Note: the PDK is modified. The flow below ran on ASAP7 with modified .lib files, in which the cells' delays, pin capacitances and power were randomly rescaled. The results are therefore not those of the original ASAP7. The other PDK files (.lef, .gds, wire RC) are unchanged.

### src/rtl/keypad_time_loader.sv
// Keypad receiver: debounces one-hot key presses and shifts each accepted
// digit into a 3-digit BCD cook time (min : sec_tens sec_ones).
module keypad_time_loader #(
  parameter int DEBOUNCE_CYCLES = 3,
  parameter int CNT_W           = 4
) (
  input  logic       clock,
  input  logic       resetn,
  input  logic [9:0] keys,
  input  logic       clearn,
  input  logic       load_en,
  output logic [3:0] min_bcd,
  output logic [3:0] sec_tens_bcd,
  output logic [3:0] sec_ones_bcd,
  output logic       key_strobe,
  output logic       time_nonzero
);

  typedef enum logic [1:0] {IDLE, PRESS, HELD, RELEASE} state_e;

  localparam logic [CNT_W-1:0] CNT_ONE  = CNT_W'(1);
  localparam logic [CNT_W-1:0] CNT_LAST = CNT_W'(DEBOUNCE_CYCLES - 1);

  logic [9:0]       keys_q;
  logic [9:0]       cand_q, cand_d;
  state_e           state_q, state_d;
  logic [CNT_W-1:0] cnt_q, cnt_d;
  logic [3:0]       min_q, min_d;
  logic [3:0]       tens_q, tens_d;
  logic [3:0]       ones_q, ones_d;
  logic             strobe_q, strobe_d;
  logic             nz_q, nz_d;

  logic             keys_any;
  logic             keys_onehot;
  logic             accept;
  logic [3:0]       cand_bcd;

  // x & (x-1) clears the lowest set bit; zero result means at most one bit set
  assign keys_any    = |keys_q;
  assign keys_onehot = keys_any && ((keys_q & (keys_q - 10'd1)) == 10'd0);

  always_comb begin
    cand_bcd = 4'd0;
    for (int k = 0; k < 10; k++) begin
      if (cand_q[k]) cand_bcd = 4'(k);
    end
  end

  always_comb begin
    state_d = state_q;
    cnt_d   = cnt_q;
    cand_d  = cand_q;
    accept  = 1'b0;
    case (state_q)
      IDLE: begin
        if (keys_onehot) begin
          cand_d  = keys_q;
          cnt_d   = CNT_ONE;
          state_d = PRESS;
        end else if (keys_any) begin
          state_d = HELD;
        end
      end
      PRESS: begin
        if (keys_q != cand_q) begin
          state_d = IDLE;
        end else if (cnt_q == CNT_LAST) begin
          accept  = 1'b1;
          state_d = HELD;
        end else begin
          cnt_d = cnt_q + CNT_ONE;
        end
      end
      HELD: begin
        if (!keys_any) begin
          cnt_d   = CNT_ONE;
          state_d = RELEASE;
        end
      end
      RELEASE: begin
        if (keys_any) begin
          state_d = HELD;
        end else if (cnt_q == CNT_LAST) begin
          state_d = IDLE;
        end else begin
          cnt_d = cnt_q + CNT_ONE;
        end
      end
      default: state_d = IDLE;
    endcase
  end

  // Clear beats accept; the FSM still consumes the press so it is not retried.
  always_comb begin
    min_d    = min_q;
    tens_d   = tens_q;
    ones_d   = ones_q;
    strobe_d = 1'b0;
    if (!clearn) begin
      min_d  = 4'd0;
      tens_d = 4'd0;
      ones_d = 4'd0;
    end else if (accept && load_en) begin
      min_d    = tens_q;
      tens_d   = ones_q;
      ones_d   = cand_bcd;
      strobe_d = 1'b1;
    end
    nz_d = |{min_q, tens_q, ones_q};
  end

  always_ff @(posedge clock or negedge resetn) begin
    if (!resetn) begin
      keys_q   <= '0;
      cand_q   <= '0;
      state_q  <= IDLE;
      cnt_q    <= '0;
      min_q    <= '0;
      tens_q   <= '0;
      ones_q   <= '0;
      strobe_q <= 1'b0;
      nz_q     <= 1'b0;
    end else begin
      keys_q   <= keys;
      cand_q   <= cand_d;
      state_q  <= state_d;
      cnt_q    <= cnt_d;
      min_q    <= min_d;
      tens_q   <= tens_d;
      ones_q   <= ones_d;
      strobe_q <= strobe_d;
      nz_q     <= nz_d;
    end
  end

  assign min_bcd      = min_q;
  assign sec_tens_bcd = tens_q;
  assign sec_ones_bcd = ones_q;
  assign key_strobe   = strobe_q;
  assign time_nonzero = nz_q;

endmodule

### config.mk
export PLATFORM = asap7
export DESIGN_NAME = keypad_time_loader
export DESIGN_NICKNAME = d
export VERILOG_FILES = /design/src/rtl/keypad_time_loader.sv
export SDC_FILE = /design/constraint.sdc
export NUM_CORES = 1
export LEC_CHECK = 0
export BC_NLDM_LIB_FILES = /design/modified/asap7sc7p5t_AO_RVT_FF_nldm_211120.lib /design/modified/asap7sc7p5t_INVBUF_RVT_FF_nldm_220122.lib /design/modified/asap7sc7p5t_OA_RVT_FF_nldm_211120.lib /design/modified/asap7sc7p5t_SIMPLE_RVT_FF_nldm_211120.lib /design/modified/asap7sc7p5t_SEQ_RVT_FF_nldm_220123.lib
export BUFFER_PORTS_ARGS = -buffer_cell BUFx2_ASAP7_75t_R
export CORE_UTILIZATION = 52
export CORNER = BC
export DETAILED_ROUTE_END_ITERATION = 12
export GPL_TIMING_DRIVEN = 0
export PLACE_DENSITY = 0.79
export REMOVE_ABC_BUFFERS = 1
export SLEW_MARGIN = 0
export SYNTH_ARGS = -nofsm -noshare
export SYNTH_HDL_FRONTEND = slang
export SYNTH_SLANG_ARGS = --single-unit
### constraint.sdc
# times in ps, capacitances in fF
create_clock -name clock -period 280 [get_ports clock]
set_input_delay 70 -clock clock [delete_from_list [all_inputs] [get_ports clock]]
set_output_delay 70 -clock clock [all_outputs]
set_load 2 [all_outputs]
### asap7_excerpts/config.mk
# Some lines of asap7/config.mk
# A value set with ?= is a default, which the design's own settings replace.
export DONT_USE_CELLS          = *x1p*_ASAP7* *xp*_ASAP7*
export DONT_USE_CELLS          += SDF* ICG*
export PLACE_DENSITY ?= 0.60
export MIN_ROUTING_LAYER       ?= M2
export MIN_CLK_ROUTING_LAYER   ?= M4
export MAX_ROUTING_LAYER       ?= M7
### asap7_excerpts/tech.lef
# Some lines of asap7/lef/asap7_tech_1x_201209.lef
LAYER M2
  TYPE ROUTING ;
  DIRECTION HORIZONTAL ;
  WIDTH 0.018 ;
  PITCH 0.045 0.036 ;
END M2
LAYER M3
  TYPE ROUTING ;
  DIRECTION VERTICAL ;
  PITCH 0.036 ;
  WIDTH 0.018 ;
END M3
LAYER M4
  TYPE ROUTING ;
  DIRECTION HORIZONTAL ;
  PITCH 0.048 ;
  WIDTH 0.024 ;
END M4
LAYER M5
  TYPE ROUTING ;
  DIRECTION VERTICAL ;
  PITCH 0.048 ;
  WIDTH 0.024 ;
END M5
LAYER M6
  TYPE ROUTING ;
  DIRECTION HORIZONTAL ;
  PITCH 0.064 ;
  WIDTH 0.032 ;
END M6
LAYER M7
  TYPE ROUTING ;
  DIRECTION VERTICAL ;
  PITCH 0.064 ;
  WIDTH 0.032 ;
  TYPE ROUTING ;
  DIRECTION VERTICAL ;
END M7
# Some lines of asap7/lef/asap7sc7p5t_28_R_1x_220121a.lef
SITE asap7sc7p5t
  CLASS CORE ;
  SIZE 0.054 BY 0.270 ;
END asap7sc7p5t
### asap7_excerpts/setRC.tcl
# Some lines of asap7/setRC.tcl
# Resistance in kohm and capacitance in fF, per um of wire. Final timing uses extracted values instead.
set_layer_rc -layer M2 -resistance 4.62311E-02 -capacitance 1.84542E-01
set_layer_rc -layer M3 -resistance 3.63251E-02 -capacitance 1.53955E-01
set_layer_rc -layer M4 -resistance 2.03083E-02 -capacitance 1.89434E-01
set_layer_rc -layer M5 -resistance 1.93005E-02 -capacitance 1.71593E-01
set_layer_rc -layer M6 -resistance 1.18619E-02 -capacitance 1.76146E-01
set_layer_rc -layer M7 -resistance 1.25311E-02 -capacitance 1.47030E-01
set_wire_rc -signal -resistance 3.23151E-02 -capacitance 1.73323E-01
set_wire_rc -clock -resistance 5.13971E-02 -capacitance 1.44549E-01
### asap7_excerpts/modified/cells.lib
/* modified .lib: these are not the original PDK's values */
/* Excerpt of the modified library that the flow read. It holds, for a selection of cell families,
   the type with the most instances after synthesis (run 1). It also covers part of the worst setup
   path after layout (run 1). Some of that path's arcs have their delay table, with only the index
   points near the path's slews and loads. Of an arc's conditions, only those that set its delay on
   the path are kept. The other tables are samples, cut to their first index points. All files have
   the units and conditions of the first. Other cells, attributes and tables are omitted. */
/* /design/modified/asap7sc7p5t_AO_RVT_FF_nldm_211120.lib (modified) */
library (asap7sc7p5t_AO_RVT_FF_nldm_211120) {
  delay_model : table_lookup;
  capacitive_load_unit (1,ff);
  leakage_power_unit : "1pW";
  time_unit : "1ps";
  voltage_unit : "1V";
  input_threshold_pct_fall : 50;
  input_threshold_pct_rise : 50;
  nom_voltage : 0.77;
  output_threshold_pct_fall : 50;
  output_threshold_pct_rise : 50;
  slew_lower_threshold_pct_fall : 10;
  slew_lower_threshold_pct_rise : 10;
  slew_upper_threshold_pct_fall : 90;
  slew_upper_threshold_pct_rise : 90;
  lu_table_template (delay_template_7x7_x1) {
    variable_1 : input_net_transition;
    variable_2 : total_output_net_capacitance;
  }
  cell (AOI21x1_ASAP7_75t_R) {
    area : 0.11664;
    leakage_power () {
      value : 78.3688;
    }
    pin (Y) {
      direction : output;
      function : "(!A1 * !B) + (!A2 * !B)";
      timing () {
        related_pin : "A1";
        timing_sense : negative_unate;
        timing_type : combinational;
        cell_fall (delay_template_7x7_x1) {
          index_1 ("20, 40");
          index_2 ("1.44, 2.88, 5.76, 11.52");
          values ( \
            "17.5158, 22.7111, 31.5266, 48.7203", \
            "22.1029, 28.9725, 40.1724, 58.1042" \
          );
        }
      }
    }
    pin (A1) {
      direction : input;
      capacitance : 1.27698;
    }
    pin (A2) {
      direction : input;
      capacitance : 1.12246;
    }
    pin (B) {
      direction : input;
      capacitance : 1.27887;
    }
  }
}
/* /design/modified/asap7sc7p5t_INVBUF_RVT_FF_nldm_220122.lib (modified) */
library (asap7sc7p5t_INVBUF_RVT_FF_nldm_211120) {
  lu_table_template (delay_template_7x7_x1) {
    variable_1 : input_net_transition;
    variable_2 : total_output_net_capacitance;
  }
  cell (BUFx2_ASAP7_75t_R) {
    area : 0.0729;
    leakage_power () {
      value : 88.7182;
    }
    pin (Y) {
      direction : output;
      function : "A";
    }
    pin (A) {
      direction : input;
      capacitance : 0.69245;
    }
  }
  cell (BUFx3_ASAP7_75t_R) {
    area : 0.08748;
    pin (Y) {
      direction : output;
      function : "A";
      timing () {
        related_pin : "A";
        timing_sense : positive_unate;
        timing_type : combinational;
        cell_rise (delay_template_7x7_x1) {
          index_1 ("20, 40, 80, 160");
          index_2 ("1.44, 2.88, 5.76, 11.52");
          values ( \
            "21.2062, 23.4433, 27.3285, 34.3824", \
            "25.992, 28.3122, 32.2411, 39.4186", \
            "32.1734, 34.6496, 38.6843, 45.8892", \
            "39.8562, 42.6158, 46.9756, 54.1637" \
          );
        }
      }
    }
    pin (A) {
      direction : input;
      capacitance : 0.832216;
    }
  }
  cell (INVx1_ASAP7_75t_R) {
    area : 0.04374;
    leakage_power () {
      value : 19.2436;
    }
    pin (Y) {
      direction : output;
      function : "!A";
      timing () {
        related_pin : "A";
        timing_sense : negative_unate;
        timing_type : combinational;
        cell_rise (delay_template_7x7_x1) {
          index_1 ("5, 10, 20");
          index_2 ("0.72, 1.44");
          values ( \
            "5.66287, 7.81609", \
            "7.27438, 9.64965", \
            "9.55497, 12.7101" \
          );
        }
      }
    }
    pin (A) {
      direction : input;
      capacitance : 0.663205;
    }
  }
}
/* /design/modified/asap7sc7p5t_OA_RVT_FF_nldm_211120.lib (modified) */
library (asap7sc7p5t_OA_RVT_FF_nldm_211120) {
  lu_table_template (delay_template_7x7_x1) {
    variable_1 : input_net_transition;
    variable_2 : total_output_net_capacitance;
  }
  power_lut_template (power_template_7x7_x1) {
    variable_1 : input_transition_time;
    variable_2 : total_output_net_capacitance;
  }
  cell (OA21x2_ASAP7_75t_R) {
    area : 0.10206;
    leakage_power () {
      value : 93.5305;
    }
    pin (Y) {
      direction : output;
      function : "(A1 * B) + (A2 * B)";
      timing () {
        related_pin : "B";
        timing_sense : positive_unate;
        timing_type : combinational;
        when : "(A1 * !A2)";
        cell_rise (delay_template_7x7_x1) {
          index_1 ("10, 20, 40");
          index_2 ("1.44, 2.88");
          values ( \
            "15.5962, 17.9161", \
            "17.2278, 19.5443", \
            "19.7588, 22.1358" \
          );
        }
      }
      internal_power () {
        related_pin : "B";
        when : "(!A1 * A2)";
        rise_power (power_template_7x7_x1) {
          index_1 ("5, 10");
          index_2 ("1.44, 2.88, 5.76");
          values ( \
            "0.126027, 0.131859, 0.138358", \
            "0.122602, 0.128048, 0.134892" \
          );
        }
      }
    }
    pin (A1) {
      direction : input;
      capacitance : 0.575072;
    }
    pin (A2) {
      direction : input;
      capacitance : 0.603096;
    }
    pin (B) {
      direction : input;
      capacitance : 0.591779;
    }
  }
}
/* /design/modified/asap7sc7p5t_SIMPLE_RVT_FF_nldm_211120.lib (modified) */
library (asap7sc7p5t_SIMPLE_RVT_FF_nldm_250407) {
  lu_table_template (delay_template_7x7) {
    variable_1 : input_net_transition;
    variable_2 : total_output_net_capacitance;
  }
  power_lut_template (power_template_7x7) {
    variable_1 : input_transition_time;
    variable_2 : total_output_net_capacitance;
  }
  cell (AND2x2_ASAP7_75t_R) {
    area : 0.08748;
    cell_leakage_power : 76.7672;
    leakage_power () {
      value : 76.7672;
    }
    pin (Y) {
      direction : output;
      function : "(A * B)";
    }
    pin (A) {
      direction : input;
      capacitance : 0.769117;
    }
    pin (B) {
      direction : input;
      capacitance : 0.784735;
    }
  }
  cell (AND4x2_ASAP7_75t_R) {
    area : 0.11664;
    pin (Y) {
      direction : output;
      function : "(A * B * C * D)";
      timing () {
        related_pin : "A";
        timing_sense : positive_unate;
        timing_type : combinational;
        cell_rise (delay_template_7x7) {
          index_1 ("5, 10, 20, 40");
          index_2 ("1.44, 2.88, 5.76, 11.52");
          values ( \
            "28.8491, 32.8131, 39.2568, 50.1215", \
            "30.2723, 34.2319, 40.6758, 51.5448", \
            "33.4629, 37.4149, 43.8477, 54.6978", \
            "39.3245, 43.3343, 49.8173, 60.6895" \
          );
        }
      }
    }
    pin (A) {
      direction : input;
      capacitance : 0.893313;
    }
    pin (B) {
      direction : input;
      capacitance : 0.834553;
    }
    pin (C) {
      direction : input;
      capacitance : 0.831459;
    }
    pin (D) {
      direction : input;
      capacitance : 0.855573;
    }
  }
  cell (MAJx2_ASAP7_75t_R) {
    area : 0.13122;
    cell_leakage_power : 93.9919;
    leakage_power () {
      value : 93.9919;
    }
    pin (Y) {
      direction : output;
      function : "(A * B) + (A * C) + (B * C)";
      timing () {
        related_pin : "C";
        timing_sense : positive_unate;
        timing_type : combinational;
        when : "(A * !B)";
        cell_rise (delay_template_7x7) {
          index_1 ("5, 10, 20");
          index_2 ("1.44, 2.88");
          values ( \
            "19.2121, 22.1109", \
            "20.4383, 23.3354", \
            "22.5923, 25.4936" \
          );
        }
      }
    }
    pin (A) {
      direction : input;
      capacitance : 0.732699;
    }
    pin (B) {
      direction : input;
      capacitance : 1.38828;
    }
    pin (C) {
      direction : input;
      capacitance : 1.19554;
    }
  }
  cell (NAND2x1_ASAP7_75t_R) {
    area : 0.08748;
    cell_leakage_power : 48.9253;
    leakage_power () {
      value : 48.9253;
    }
    pin (Y) {
      direction : output;
      function : "(!A) + (!B)";
      timing () {
        related_pin : "A";
        timing_sense : negative_unate;
        timing_type : combinational;
        cell_rise (delay_template_7x7) {
          index_1 ("5, 10, 20");
          index_2 ("0.72, 1.44");
          values ( \
            "7.28964, 9.17177", \
            "8.83034, 10.7237", \
            "11.5566, 13.8094" \
          );
        }
      }
    }
    pin (A) {
      direction : input;
      capacitance : 1.40267;
    }
    pin (B) {
      direction : input;
      capacitance : 1.40471;
    }
  }
  cell (NOR2x1_ASAP7_75t_R) {
    area : 0.08748;
    cell_leakage_power : 42.6618;
    leakage_power () {
      value : 42.6618;
    }
    pin (Y) {
      direction : output;
      function : "(!A * !B)";
      timing () {
        related_pin : "B";
        timing_sense : negative_unate;
        timing_type : combinational;
        cell_rise (delay_template_7x7) {
          index_1 ("20, 40");
          index_2 ("1.44, 2.88");
          values ( \
            "14.9971, 20.6242", \
            "19.0333, 26.3807" \
          );
        }
      }
    }
    pin (A) {
      direction : input;
      capacitance : 1.30733;
    }
    pin (B) {
      direction : input;
      capacitance : 1.32503;
    }
  }
  cell (OR3x1_ASAP7_75t_R) {
    area : 0.08748;
    cell_leakage_power : 46.5963;
    leakage_power () {
      value : 46.5963;
    }
    pin (Y) {
      direction : output;
      function : "(A) + (B) + (C)";
      timing () {
        related_pin : "A";
        timing_sense : positive_unate;
        timing_type : combinational;
        cell_rise (delay_template_7x7) {
          index_1 ("5, 10");
          index_2 ("0.72, 1.44, 2.88");
          values ( \
            "8.98698, 10.8595, 14.3692", \
            "10.253, 12.1279, 15.6443" \
          );
        }
      }
    }
    pin (A) {
      direction : input;
      capacitance : 0.705991;
    }
    pin (B) {
      direction : input;
      capacitance : 0.662242;
    }
    pin (C) {
      direction : input;
      capacitance : 0.697969;
    }
  }
  cell (TIEHIx1_ASAP7_75t_R) {
    area : 0.04374;
    cell_leakage_power : 0.812955;
    leakage_power () {
      value : 0.812955;
    }
    pin (H) {
      direction : output;
      function : "1";
    }
  }
  cell (XOR2x2_ASAP7_75t_R) {
    area : 0.16038;
    cell_leakage_power : 140.371;
    leakage_power () {
      value : 140.371;
    }
    pin (Y) {
      direction : output;
      function : "(A * !B) + (!A * B)";
      timing () {
        related_pin : "A";
        timing_sense : non_unate;
        timing_type : combinational;
        cell_rise (delay_template_7x7) {
          index_1 ("5, 10");
          index_2 ("1.44, 2.88, 5.76");
          values ( \
            "19.4808, 21.6611, 25.3725", \
            "20.7183, 22.902, 26.6127" \
          );
        }
      }
      internal_power () {
        related_pin : "B";
        rise_power (power_template_7x7) {
          index_1 ("5, 10");
          index_2 ("1.44, 2.88, 5.76");
          values ( \
            "0.827001, 0.835638, 0.849889", \
            "0.81917, 0.829553, 0.840829" \
          );
        }
      }
    }
    pin (A) {
      direction : input;
      capacitance : 1.20495;
    }
    pin (B) {
      direction : input;
      capacitance : 1.30891;
    }
  }
}
/* /design/modified/asap7sc7p5t_SEQ_RVT_FF_nldm_220123.lib (modified) */
library (asap7sc7p5t_SEQ_RVT_FF_nldm_220123) {
  lu_table_template (delay_template_7x7) {
    variable_1 : input_net_transition;
    variable_2 : total_output_net_capacitance;
  }
  power_lut_template (passive_power_template_7x1) {
    variable_1 : input_transition_time;
  }
  cell (DFFASRHQNx1_ASAP7_75t_R) {
    area : 0.37908;
    leakage_power () {
      value : 129.656;
    }
    pin (QN) {
      direction : output;
      function : "IQN";
      timing () {
        related_pin : "CLK";
        timing_sense : non_unate;
        timing_type : rising_edge;
        cell_rise (delay_template_7x7) {
          index_1 ("40, 80");
          index_2 ("0.72, 1.44, 2.88, 5.76");
          values ( \
            "69.4652, 74.8993, 83.8829, 98.7875", \
            "77.3696, 82.8304, 91.8085, 106.704" \
          );
        }
      }
    }
    pin (CLK) {
      direction : input;
      capacitance : 0.644035;
      internal_power () {
        when : "(!D * !RESETN * !SETN * !QN)";
        rise_power (passive_power_template_7x1) {
          index_1 ("5, 10, 20");
          values ( \
            "0.28098, 0.276914, 0.272976" \
          );
        }
      }
    }
    pin (D) {
      direction : input;
      capacitance : 0.797989;
    }
    pin (RESETN) {
      direction : input;
      capacitance : 1.02772;
    }
    pin (SETN) {
      direction : input;
      capacitance : 1.49051;
    }
    ff (IQN,IQNN) {
      clear : "!SETN";
      clocked_on : "CLK";
      next_state : "!D";
      preset : "!RESETN";
    }
  }
}
(results with the modified .lib)
## Cells and area after synthesis (run 1), for the excerpt's cell types

Cells by type:

| cell | number | total area (sq um) |
|---|---|---|
| DFFASRHQNx1 | 40 | 15.163 |
| INVx1 | 29 | 1.268 |
| OA21x2 | 15 | 1.531 |
| NAND2x1 | 12 | 1.050 |
| XOR2x2 | 9 | 1.443 |
| AND2x2 | 9 | 0.787 |
| AOI21x1 | 8 | 0.933 |
| OR3x1 | 7 | 0.612 |
| AND4x2 | 3 | 0.350 |
| BUFx2 | 3 | 0.219 |
| BUFx3 | 2 | 0.175 |
| NOR2x1 | 2 | 0.175 |
| MAJx2 | 1 | 0.131 |
| TIEHIx1 | 1 | 0.044 |
| other types (16) | 47 | 5.919 |
| total | 188 | 29.802 |

## Cell delays on the worst setup path of the routed design (run 1)

With extracted wires. A load is pins plus wire; the timer also models wire resistance, so a delay can differ from the table's value at that load.

| start of the path | value |
|---|---|
| kind | register -> register |
| clock arrival at the launching flip-flop | 57.5 ps |

Arc by arc:

| cell | pins | edge in and out | input wire delay (ps) | input slew (ps) | load capacitance (fF) | cell delay (ps) |
|---|---|---|---|---|---|---|
| DFFASRHQNx1 | CLK -> QN | rise -> rise | 0.0 | 40.1 | 2.79 | 83.2 |
| BUFx3 | A -> Y | rise -> rise | 0.2 | 41.7 | 4.61 | 30.7 |
| AND4x2 | C -> Y | rise -> rise | 0.6 | 18.5 | 1.24 | 33.3 |
| MAJx2 | C -> Y | rise -> rise | 0.1 | 13.3 | 1.15 | 20.5 |
| AND4x2 | A -> Y | rise -> rise | 0.1 | 11.1 | 3.18 | 35.1 |
| AOI21x1 | A1 -> Y | rise -> fall | 0.3 | 21.3 | 4.04 | 26.5 |
| NOR2x1 | B -> Y | fall -> rise | 0.8 | 37.4 | 2.26 | 22.5 |
| BUFx3 | A -> Y | rise -> rise | 0.1 | 29.8 | 2.18 | 24.6 |
| OA21x2 | B -> Y | rise -> rise | 0.3 | 11.3 | 1.02 | 15.1 |

| end of the path | value |
|---|---|
| arrival | 351.7 ps |
| required time | 319.5 ps |
| slack | -32.2 ps |

(results with the modified .lib)
==> results of run 1 <==
==> layer usage <==
layer / wire length, um / part of all wire (%) / vias up / GRT usage (%)
M1: - / - / 798 / -
M7: 0 / 0 / - / 0
M6: 0 / 0 / 0 / 0
M3: 287 / 56 / 89 / 16.7
M2: 167 / 33 / 1126 / 12.9
M4: 42 / 8.3 / 12 / 3.17
M5: 10 / 2.0 / 0 / 1.92
==> worst min-delay path by stage <==
stage,cells past startpoint,from,endpoint,slack [ps]
floorplan,0,resetn,cand_q[0],44
global placement,1,min_bcd[3],min_bcd[3],59
detailed placement,1,min_bcd[0],min_bcd[0],61
CTS,1,keys[1],keys_q[1],0.07
global route,2,keys[3],keys_q[3],14
finish,2,keys[4],keys_q[4],18
==> flip-flops by register name, indices dropped and copies added, names as in the netlist <==
signal / count
key_strobe: 1
sec_tens_bcd: 4
cand_q: 10
time_nonzero: 1
sec_ones_bcd: 4
min_bcd: 4
state_q: 2
cnt_q: 4
keys_q: 10
==> Yosys cell counts, drive strengths merged <==
cell type / number
TIEHI: 1
DFFASRHQN: 40
OA21: 15
OR5: 1
NOR2: 2
OAI22: 11
OAI21: 6
XNOR2: 3
NAND2: 12
OA22: 2
INV: 29
AOI21: 8
OR3: 7
AO21: 3
OR2: 2
OA211: 2
AND4: 6
MAJ: 1
OR4: 2
AND5: 4
AND3: 4
AO32: 1
XOR2: 9
AO221: 2
BUF: 6
AND2: 9
==> metrics by stage <==
| stage | hold WS, ps | cells | cell area (um2) |
|---|---|---|---|
| after CTS | 0.0694 | 327 | 36.8 |
| after floorplan | 44.0 | 221 | 31.0 |
| after global placement | 59.2 | 302 | 34.5 |
| after detailed placement | 61.2 | 302 | 34.5 |
| final | 17.6 | 340 | 37.9 |
| after global routing | 14.0 | 340 | 37.9 |
==> power by group <==
group	total, mW	internal [mW]	switching (mW)
sequential	0.122	0.115	0.00753
clock	0.0998	0.0196	0.0801
combinational	0.0374	0.0132	0.0242
total	0.260	0.148	0.112
==> timing repair <==
item	4_1_cts	5_1_grt
hold buffers	0	10
setup buffers	16	3
endpoints found under the hold margin	0	10
gates cloned	1	0
gates resized for setup	4	1
endpoints found under the setup margin	29	29
pin swaps	13	6
==> layout make-up <==
class,count,area [um2],area share (%)
flip-flops and latches,40,15.2,40.0
multi-input cells,113,13.0,34.4
repair buffers,56,4.59,12.1
tie cells,40,1.75,4.62
well taps,54,1.57,4.16
inverters,29,1.28,3.39
clock buffers,5,0.365,0.962
clock inverters,3,0.146,0.385
==> cells by family after synthesis <==
group / after synthesis
AO/OA/AOI/OAI: 50
XOR/XNOR: 12
adder cells (fa/ha/maj): 1
buffers and inverters: 35
flip-flops: 40
other: 1
AND/OR/NAND/NOR: 49
==> run_results.csv, run 1 <==
group,metric,value,unit
layout,layout_common_cells,"BUFx2, DFFASRHQNx1, TIEHIx1, INVx1",
power,total_power,260,uW
sta,rsz0062_at_grt,"true",
layout,fillers,307,
power,p_leak,16.3,nW
critical_path,r2r_start,"keys_q[2]",
floorplanning,io_pins,28,
grt,grt_max_degree,41,
placed_design,routabilityCongestion,0.556,
grt,grt.overflow.total,0,
placed_design,io_buffers,27,
route,wl,508,um
status,status,"finished, violations left",
critical_path,slowest_stage,"DFFASRHQNx1",
synthesis,syn_area,29.8,um2
route,drc,0,
critical_path,worst_path_largest_cell_delay,83,ps
critical_path,worstRegToRegCells,8,
critical_path,crit_fanout,5,
route,routed_via_density,5.96,
synthesis,synthSimpleGateAreaFrac,16.0,%
grt,grtUsageTotal,7.19,%
synthesis,synth_xor_area_share,6.46,%
floorplanning,core,54.7,um2
sta,hold_viol_final,0,
synthesis,synth_top_area_share,50.9,%
critical_path,cp_num_buf_inv,2,
clocking,numCtsBuffers,5,
sta,setup_viol,23,
synthesis,synth_comb_area_leader,"compound AO/OA/AOI/OAI gates",
synthesis,synth-seq-cells,40,
status,violations,"setup timing",
critical_path,crit_start,"keys_q[2]",
layout,layout_commonest_cell,"BUFx2",
sta,slew_viol_final,0,
synthesis,ys_warn_count,1,
layout,n_antenna_cell,0,
power,ir_worst_vdd,1710,uV
sta,period_needed,312,ps
grt,grt_pass1_wl,825,um
route,dr.pass1.iters,3,
route,drt_iter0_markers,22,
critical_path,endpoint_kind,"register",
grt,grt_pass1_vias,1927,
clocking,clock-sinks,40,
sta,fin_ws,-32.2,ps
job,drv_cap,0,
sta,finalSetupTns,-393,ps
hold_path,hp-class,"input pin to register",
critical_path,worst_ep_required_time,320,ps
layout,area_delta_synth_final,27.2,%
floorplanning,dieArea,91.6,um2
critical_path,reg2reg_to,"state_q[0]",
synthesis,seq_area_frac_synth,50.9,%
route,drt-wirelength-per-cell,1.49,um
layout,final_layout_size_suffix_gt1_share,39.5,%
critical_path,r2r_slack,-32,ps
synthesis,synthTopCellsByArea,"DFFASRHQNx1, OAI22x1, OA21x2",
floorplanning,die_y,9.57,um
placed_design,pre_cts_ws,-55.6,ps
critical_path,critical_path.endpoint,"state_q[0]",
route,ant_nets,0,
placed_design,dp_hpwl,339,um
sta,fmax,3200,MHz
critical_path,worstPathArrival,352,ps
synthesis,synth_adder_area_share,0.440,%
sta,tightest_slew,219,ps
clocking,cts-root-buf,"BUFx2",
clocking,clk_path_buf_depth,2,
clocking,h-tree-depth,2,
synthesis,syn_area_per_cell,0.159,um2
sta,relSlewSlack,31.7,%
critical_path,cp_top_family,"simple AND/OR/NAND/NOR gates",
clocking,tritoncts,"done",
sta,fin_worst_skew,6.03,ps
critical_path,cp-start-kind,"register",
clocking,clk_pin_slew,40,ps
sta,timing.final.crit_share,111,%
floorplanning,die_width,9.57,um
synthesis,synthDistinctLibCells,30,
layout,final_core_util,69.3,%
critical_path,critical_path.cell_chain,"BUFx3 > AND4x2 > MAJx2 > AND4x2 > AOI21x1 > NOR2x1 > BUFx3 > OA21x2",
floorplanning,start_util,54.5,%
layout,finalNetCount,299,
synthesis,syn_inst,188,
clocking,clk_latency,57,ps
route,vias,2025,
critical_path,worstSetupPathType,"register to register",
floorplanning,num_rows,27,
synthesis,yosys.area.top_type,"DFFASRHQNx1",
synthesis,synth_compound_area_share,20.0,%
power,power_density,6850,nW/um2
critical_path,worst-path-stages,8,
No activity file was read; power rests on OpenSTA's default activity.
==> run 2, diff against run 1 <==
--- a/config.mk
+++ b/config.mk
@@ -7,11 +7,13 @@
 export LEC_CHECK = 0
 export BC_NLDM_LIB_FILES = /design/modified/asap7sc7p5t_AO_RVT_FF_nldm_211120.lib /design/modified/asap7sc7p5t_INVBUF_RVT_FF_nldm_220122.lib /design/modified/asap7sc7p5t_OA_RVT_FF_nldm_211120.lib /design/modified/asap7sc7p5t_SIMPLE_RVT_FF_nldm_211120.lib /design/modified/asap7sc7p5t_SEQ_RVT_FF_nldm_220123.lib
 export BUFFER_PORTS_ARGS = -buffer_cell BUFx2_ASAP7_75t_R
-export CORE_UTILIZATION = 52
+export CELL_PAD_IN_SITES_DETAIL_PLACEMENT = 1
+export CELL_PAD_IN_SITES_GLOBAL_PLACEMENT = 1
+export CORE_UTILIZATION = 27
 export CORNER = BC
 export DETAILED_ROUTE_END_ITERATION = 12
 export GPL_TIMING_DRIVEN = 0
-export PLACE_DENSITY = 0.79
+export PLACE_DENSITY = 0.56
 export REMOVE_ABC_BUFFERS = 1
 export SLEW_MARGIN = 0
 export SYNTH_ARGS = -nofsm -noshare
(results with the modified .lib)
==> run_results.csv, run 2 (same netlist as run 1, synthesis figures left out) <==
group,metric,value,unit
grt,grt.overflow.total,0,
clocking,clk_latency,61,ps
critical_path,worst_ep_required_time,323,ps
clocking,numCtsBuffers,5,
power,p_leak,17.5,nW
route,dr.pass1.iters,3,
clocking,h-tree-depth,2,
floorplanning,start_util,27.7,%
sta,hold_viol_final,0,
sta,fmax,3250,MHz
layout,fin_area,39.4,um2
route,wl,601,um
critical_path,critical_path.endpoint,"state_q[0]",
layout,n_antenna_cell,0,
route,m3_length,309,um
status,status,"finished, violations left",
layout,layout_common_cells,"BUFx2, DFFASRHQNx1, TIEHIx1, INVx1, BUFx3",
power,ir_worst_vdd,2190,uV
job,drv_cap,0,
route,drt-wirelength-per-cell,1.63,um
floorplanning,dieArea,156,um2
layout,area_delta_synth_final,32.1,%
sta,fin_worst_skew,6.68,ps
power,clockPowerShare,42.5,%
power,power.internal,154,uW
route,wl_m2,240,um
clocking,clk_pin_slew,46,ps
layout,final_layout_size_suffix_gt1_share,41.6,%
route,top_layer_used,"M5",
power,p_sw,126,uW
grt,grt_pass1_wl,970,um
sta,rsz0062_at_grt,"true",
floorplanning,core,107,um2
critical_path,worstRegToRegCells,8,
grt,grtUsageTotal,4.97,%
critical_path,worstSetupPathType,"register to register",
critical_path,cp-start-kind,"register",
clocking,cts-root-buf,"BUFx2",
layout,layout_commonest_cell,"BUFx2",
floorplanning,num_rows,38,
placed_design,pre_cts_ws,-61.2,ps
layout,finalNetCount,306,
power,power_density,7110,nW/um2
power,total_power,280,uW
status,violations,"setup timing",
critical_path,endpoint_kind,"register",
floorplanning,die_y,12.5,um
route,routed-wl-m4,37,um
sta,slew_viol_final,0,
route,drt_iter0_markers,37,
clocking,clk_path_buf_depth,2,
critical_path,r2r_slack,-28,ps
placed_design,routabilityCongestion,0.495,
critical_path,crit_fanout,4,
critical_path,worstPathArrival,351,ps
sta,setup_viol,25,
critical_path,reg2reg_to,"state_q[0]",
power,p_sw_share,45.0,%
sta,timing.final.crit_share,110,%
sta,fin_ws,-27.8,ps
layout,largestRegisters,"cand_q x10, keys_q x10",
route,ant_nets,0,
sta,tightest_slew,215,ps
placed_design,io_buffers,27,
floorplanning,io_pins,28,
grt,grt_pass1_vias,2028,
floorplanning,die_width,12.5,um
placed_design,dp_hpwl,393,um
sta,relSlewSlack,32.7,%
grt,grt_max_degree,41,
clocking,tritoncts,"done",
critical_path,crit_start,"keys_q[2]",
power,seqPwrFrac,43.8,%
power,combPwrFrac,13.7,%
placed_design,postPlaceCellArea,35.2,um2
sta,period_needed,308,ps
clocking,clock-sinks,40,
route,vias,2033,
critical_path,r2r_start,"keys_q[2]",
route,drc,0,
hold_path,hp-class,"input pin to register",
route,routed_via_density,5.51,
==> run 2: cell count changes in the layout (fill, tap and decap cells not counted), sizes merged <==
cell / delta
BUF: +7
==> run 2: stage by stage <==
stage	util (%)	setup TNS [ps]	instances	hold WS [ps]
after global placement	32.7	-686	324	59.7
after floorplan	-	-350	221	44.0
after global routing	36.6	-498	369	7.86
final	36.6	-323	369	13.4
after detailed placement	32.7	-722	324	59.7
after CTS	36.2	-345	365	11.3
==> run 2: how the worst min path moves through the flow <==
stage | cells past startpoint | endpoint | from
after floorplan | 0 | cand_q[0] | resetn
after global placement | 1 | min_bcd[3] | min_bcd[3]
after detailed placement | 1 | min_bcd[3] | min_bcd[3]
after CTS | 2 | keys_q[0] | keys[0]
after global routing | 2 | keys_q[3] | keys[3]
final | 2 | keys_q[3] | keys[3]
==> run 2: routing by layer <==
metal | vias to the layer above | global-route usage (%)
M2 | 1160 | 10.4
M4 | 14 | 1.98
M1 | 812 | -
M3 | 47 | 10.4
M6 | 0 | 0
M7 | - | 0
M5 | 0 | 1.40
==> run 2: layout make-up <==
class	instances	area, um2
Clock buffer	5	0.365
Clock inverter	3	0.262
Fill cell	632	68.1
Inverter	29	1.28
Multi-Input combinational cell	113	13.0
Sequential cell	40	15.2
Tap cell	76	2.22
Tie cell	40	1.75
Timing Repair Buffer	63	5.32
==> run 2: timing repair <==
| action | 4_1_cts | 5_1_grt |
|---|---|---|
| resized for setup | 7 | 2 |
| gates cloned | 1 | 0 |
| setup endpoints to repair | 29 | 28 |
| pin swaps | 13 | 8 |
| hold buffers | 10 | 0 |
| hold endpoints to repair | 10 | 0 |
| setup buffers | 22 | 4 |
==> run 2: critical path: stages, from the launching register on <==
cell and delay [ps]:
DFFASRHQNx1 85, BUFx3 31, AND4x2 33, MAJx2 20, AND4x2 38, AOI21x1 23
NOR2x1 18, BUFx3 25, OA21x2 15
==> run 2: power groups by stage <==
stage	registers (mW)	logic, mW	clock network, mW
2_1_floorplan	0.126	0.0193	0
3_3_place_gp	0.128	0.0290	0
3_5_place_dp	0.128	0.0291	0
4_1_cts	0.123	0.0382	0.123
5_1_grt	0.123	0.0404	0.129
6_report	0.123	0.0382	0.119
==> run 3, diff against run 2 <==
--- a/config.mk
+++ b/config.mk
@@ -5,6 +5,7 @@
 export SDC_FILE = /design/constraint.sdc
 export NUM_CORES = 1
 export LEC_CHECK = 0
+export ABC_AREA = 1
 export BC_NLDM_LIB_FILES = /design/modified/asap7sc7p5t_AO_RVT_FF_nldm_211120.lib /design/modified/asap7sc7p5t_INVBUF_RVT_FF_nldm_220122.lib /design/modified/asap7sc7p5t_OA_RVT_FF_nldm_211120.lib /design/modified/asap7sc7p5t_SIMPLE_RVT_FF_nldm_211120.lib /design/modified/asap7sc7p5t_SEQ_RVT_FF_nldm_220123.lib
 export BUFFER_PORTS_ARGS = -buffer_cell BUFx2_ASAP7_75t_R
 export CELL_PAD_IN_SITES_DETAIL_PLACEMENT = 1
(results with the modified .lib)
==> run_results.csv, run 3 <==
group,metric,value,unit
grt,grt_pass1_wl,1110,um
sta,hold_viol_final,0,
route,vias,2359,
critical_path,r2r_start,"keys_q[7]",
hold_path,hp-start,"keys[0]",
critical_path,worstSetupPathType,"register to register",
synthesis,syn_area,35.6,um2
sta,setup_viol,0,
floorplanning,core,130,um2
grt,grtUsageTotal,4.80,%
layout,layout_commonest_cell,"OAI21x1",
clocking,cts-root-buf,"BUFx4",
clocking,clk_pin_slew,30,ps
critical_path,cp-start-kind,"register",
synthesis,synthTopCellsByArea,"DFFASRHQNx1, OAI21x1, NAND2x1",
synthesis,synth_adder_area_share,0.369,%
critical_path,crit_fanout,11,
power,power_density,13300,nW/um2
sta,fmax,3650,MHz
synthesis,syn_area_per_cell,0.135,um2
clocking,tritoncts,"done",
route,routed-wl-m4,28,um
clocking,h-tree-depth,2,
layout,layout_common_cells,"OAI21x1, INVx1, NAND2x1, DFFASRHQNx1, TIEHIx1",
critical_path,worstRegToRegCells,11,
route,routed_via_density,5.36,
sta,rsz0062_at_grt,"true",
power,p_leak,16.1,nW
critical_path,worst_ep_required_time,323,ps
grt,grt.overflow.total,0,
sta,fin_worst_skew,4.30,ps
placed_design,pre_cts_ws,-33.9,ps
synthesis,synth_top_area_share,42.6,%
floorplanning,die_y,13.5,um
power,ir_worst_vdd,2390,uV
route,m3_length,348,um
route,ant_nets,0,
sta,period_needed,274,ps
synthesis,synthArstFlopShare,100,%
synthesis,synth-seq-cells,40,
placed_design,io_buffers,27,
placed_design,dp_hpwl,475,um
placed_design,routabilityCongestion,0.511,
sta,fin_ws,5.81,ps
layout,largestRegisters,"cand_q x10, keys_q x10",
floorplanning,num_rows,42,
synthesis,synthSimpleGateAreaFrac,21.8,%
floorplanning,start_util,27.4,%
clocking,clock-sinks,40,
floorplanning,dieArea,182,um2
synthesis,synthDistinctLibCells,28,
sta,relSlewSlack,32.7,%
synthesis,seq_area_frac_synth,42.6,%
critical_path,endpoint_kind,"register",
route,wl_m2,263,um
layout,n_antenna_cell,0,
synthesis,netlist_top_cells_count,"OAI21x1, INVx1, NAND2x1, DFFASRHQNx1, OR4x1",
route,wl,662,um
synthesis,yosys.area.top_type,"DFFASRHQNx1",
layout,area_delta_synth_final,22.9,%
power,total_power,582,uW
grt,grt_max_degree,41,
floorplanning,io_pins,28,
synthesis,ys_warn_count,1,
critical_path,worstPathArrival,318,ps
sta,tightest_slew,215,ps
grt,grt_pass1_vias,2448,
synthesis,synth_compound_area_share,20.5,%
route,drt-wirelength-per-cell,1.50,um
job,drv_cap,0,
status,status,"complete, no violations",
layout,final_core_util,33.7,%
synthesis,synth_flop_cell,"DFFASRHQNx1",
layout,final_layout_size_suffix_gt1_share,25.6,%
hold_path,min_delay_path_depth,2,
critical_path,reg2reg_to,"state_q[0]",
clocking,numCtsBuffers,5,
sta,timing.final.crit_share,97.9,%
route,top_layer_used,"M5",
route,dr.pass1.iters,5,
sta,slew_viol_final,0,
layout,finalNetCount,369,
hold_path,hp-class,"input pin to register",
route,drc,0,
synthesis,synth_xor_area_share,4.55,%
synthesis,synth_comb_area_leader,"simple AND/OR/NAND/NOR gates",
clocking,clk_path_buf_depth,2,
clocking,clk_latency,62,ps
route,drt_iter0_markers,17,
hold_path,holdPathEnd,"keys_q[0]",
floorplanning,die_width,13.5,um
synthesis,syn_inst,264,
synthesis,yosysMostFrequentCell,"OAI21x1",
critical_path,r2r_slack,6,ps
[run 3: changes by cell type in the layout (fill, tap and decap cells not counted), moves of 9 or more]
cell | previous run | this run
OAI21x1 | 6 | 55
NAND2x1 | 12 | 49
INVx1 | 28 | 53
OA21x2 | 15 | 1
OR4x1 | 2 | 13
OAI22x1 | 11 | 1
XOR2x2 | 9 | 0
[run 3: area by class of cell]
cell class | count | area [um2]
Clock buffer | 5 | 0.510
Clock inverter | 3 | 0.262
Fill cell | 771 | 86.1
Inverter | 58 | 2.65
Multi-Input combinational cell | 158 | 16.9
Sequential cell | 40 | 15.2
Tap cell | 84 | 2.45
Tie cell | 40 | 1.75
Timing Repair Buffer | 52 | 4.01
[run 3: worst max-delay path by stage]
| stage | startpoint | to | slack (ps) | cells after the start |
|---|---|---|---|---|
| 5_1_grt | keys_q[7] | state_q[0] | -5 | 11 |
| 3_3_place_gp | state_q[0] | min_bcd[0] | -33 | 7 |
| 2_1_floorplan | state_q[0] | min_bcd[0] | -5 | 7 |
| 3_5_place_dp | state_q[0] | min_bcd[0] | -34 | 7 |
| 6_report | keys_q[7] | state_q[0] | 6 | 11 |
| 4_1_cts | keys_q[5] | sec_ones_bcd[1] | 5 | 7 |
[run 3: kinds of logic (layout without fill, tap and decap cells)]
logic type	after synthesis	after routing
fa+ha+maj	1	1
xor+xnor	10	10
buf+inv	65	118
other cells	1	40
flops	40	40
compound gates	64	64
simple gates	83	83
[run 3: power breakdown]
part	switching [mW]	total (mW)	internal, mW
Sequential	0.0266	0.177	0.151
Clock	0.0945	0.131	0.0369
Combinational	0.198	0.274	0.0754
Total	0.319	0.582	0.263
[run 3: per-stage QoR]
step	setup TNS (ps)	cell area, um2	instances	hold slack (ps)
final	0	43.7	440	15.7
after floorplan	-44.4	36.4	296	44.0
after global placement	-472	40.8	407	61.1
after global routing	-10.7	43.7	440	11.8
after detailed placement	-499	40.8	407	61.6
after CTS	0	43.5	438	14.0
[run 3: timing repair]
action                                  4_1_cts  5_1_grt
endpoints found under the setup margin       28       26
resized for setup                             2        1
hold buffers                                 10        0
hold endpoints to repair                     10        0
setup buffers                                13        2
pin swaps                                     1        3
[run 3: metal layers]
layer | GRT usage, % | up-vias
M4 | 1.52 | 24
M3 | 10.1 | 53
M2 | 10.2 | 1314
M7 | 0 | -
M5 | 1.52 | 0
M6 | 0 | 0
M1 | - | 968
[run 3: critical path, stage by stage, from the launching register on]
cell and delay, ps:
DFFASRHQNx1 94, NAND2x1 34, NOR2x2 22, NAND2x2 17, OAI21x1 9, INVx2 8, NAND2x1 11, INVx2 12
NAND2x2 18, OAI21x1 13, OAI21x1 8, INVx1 8
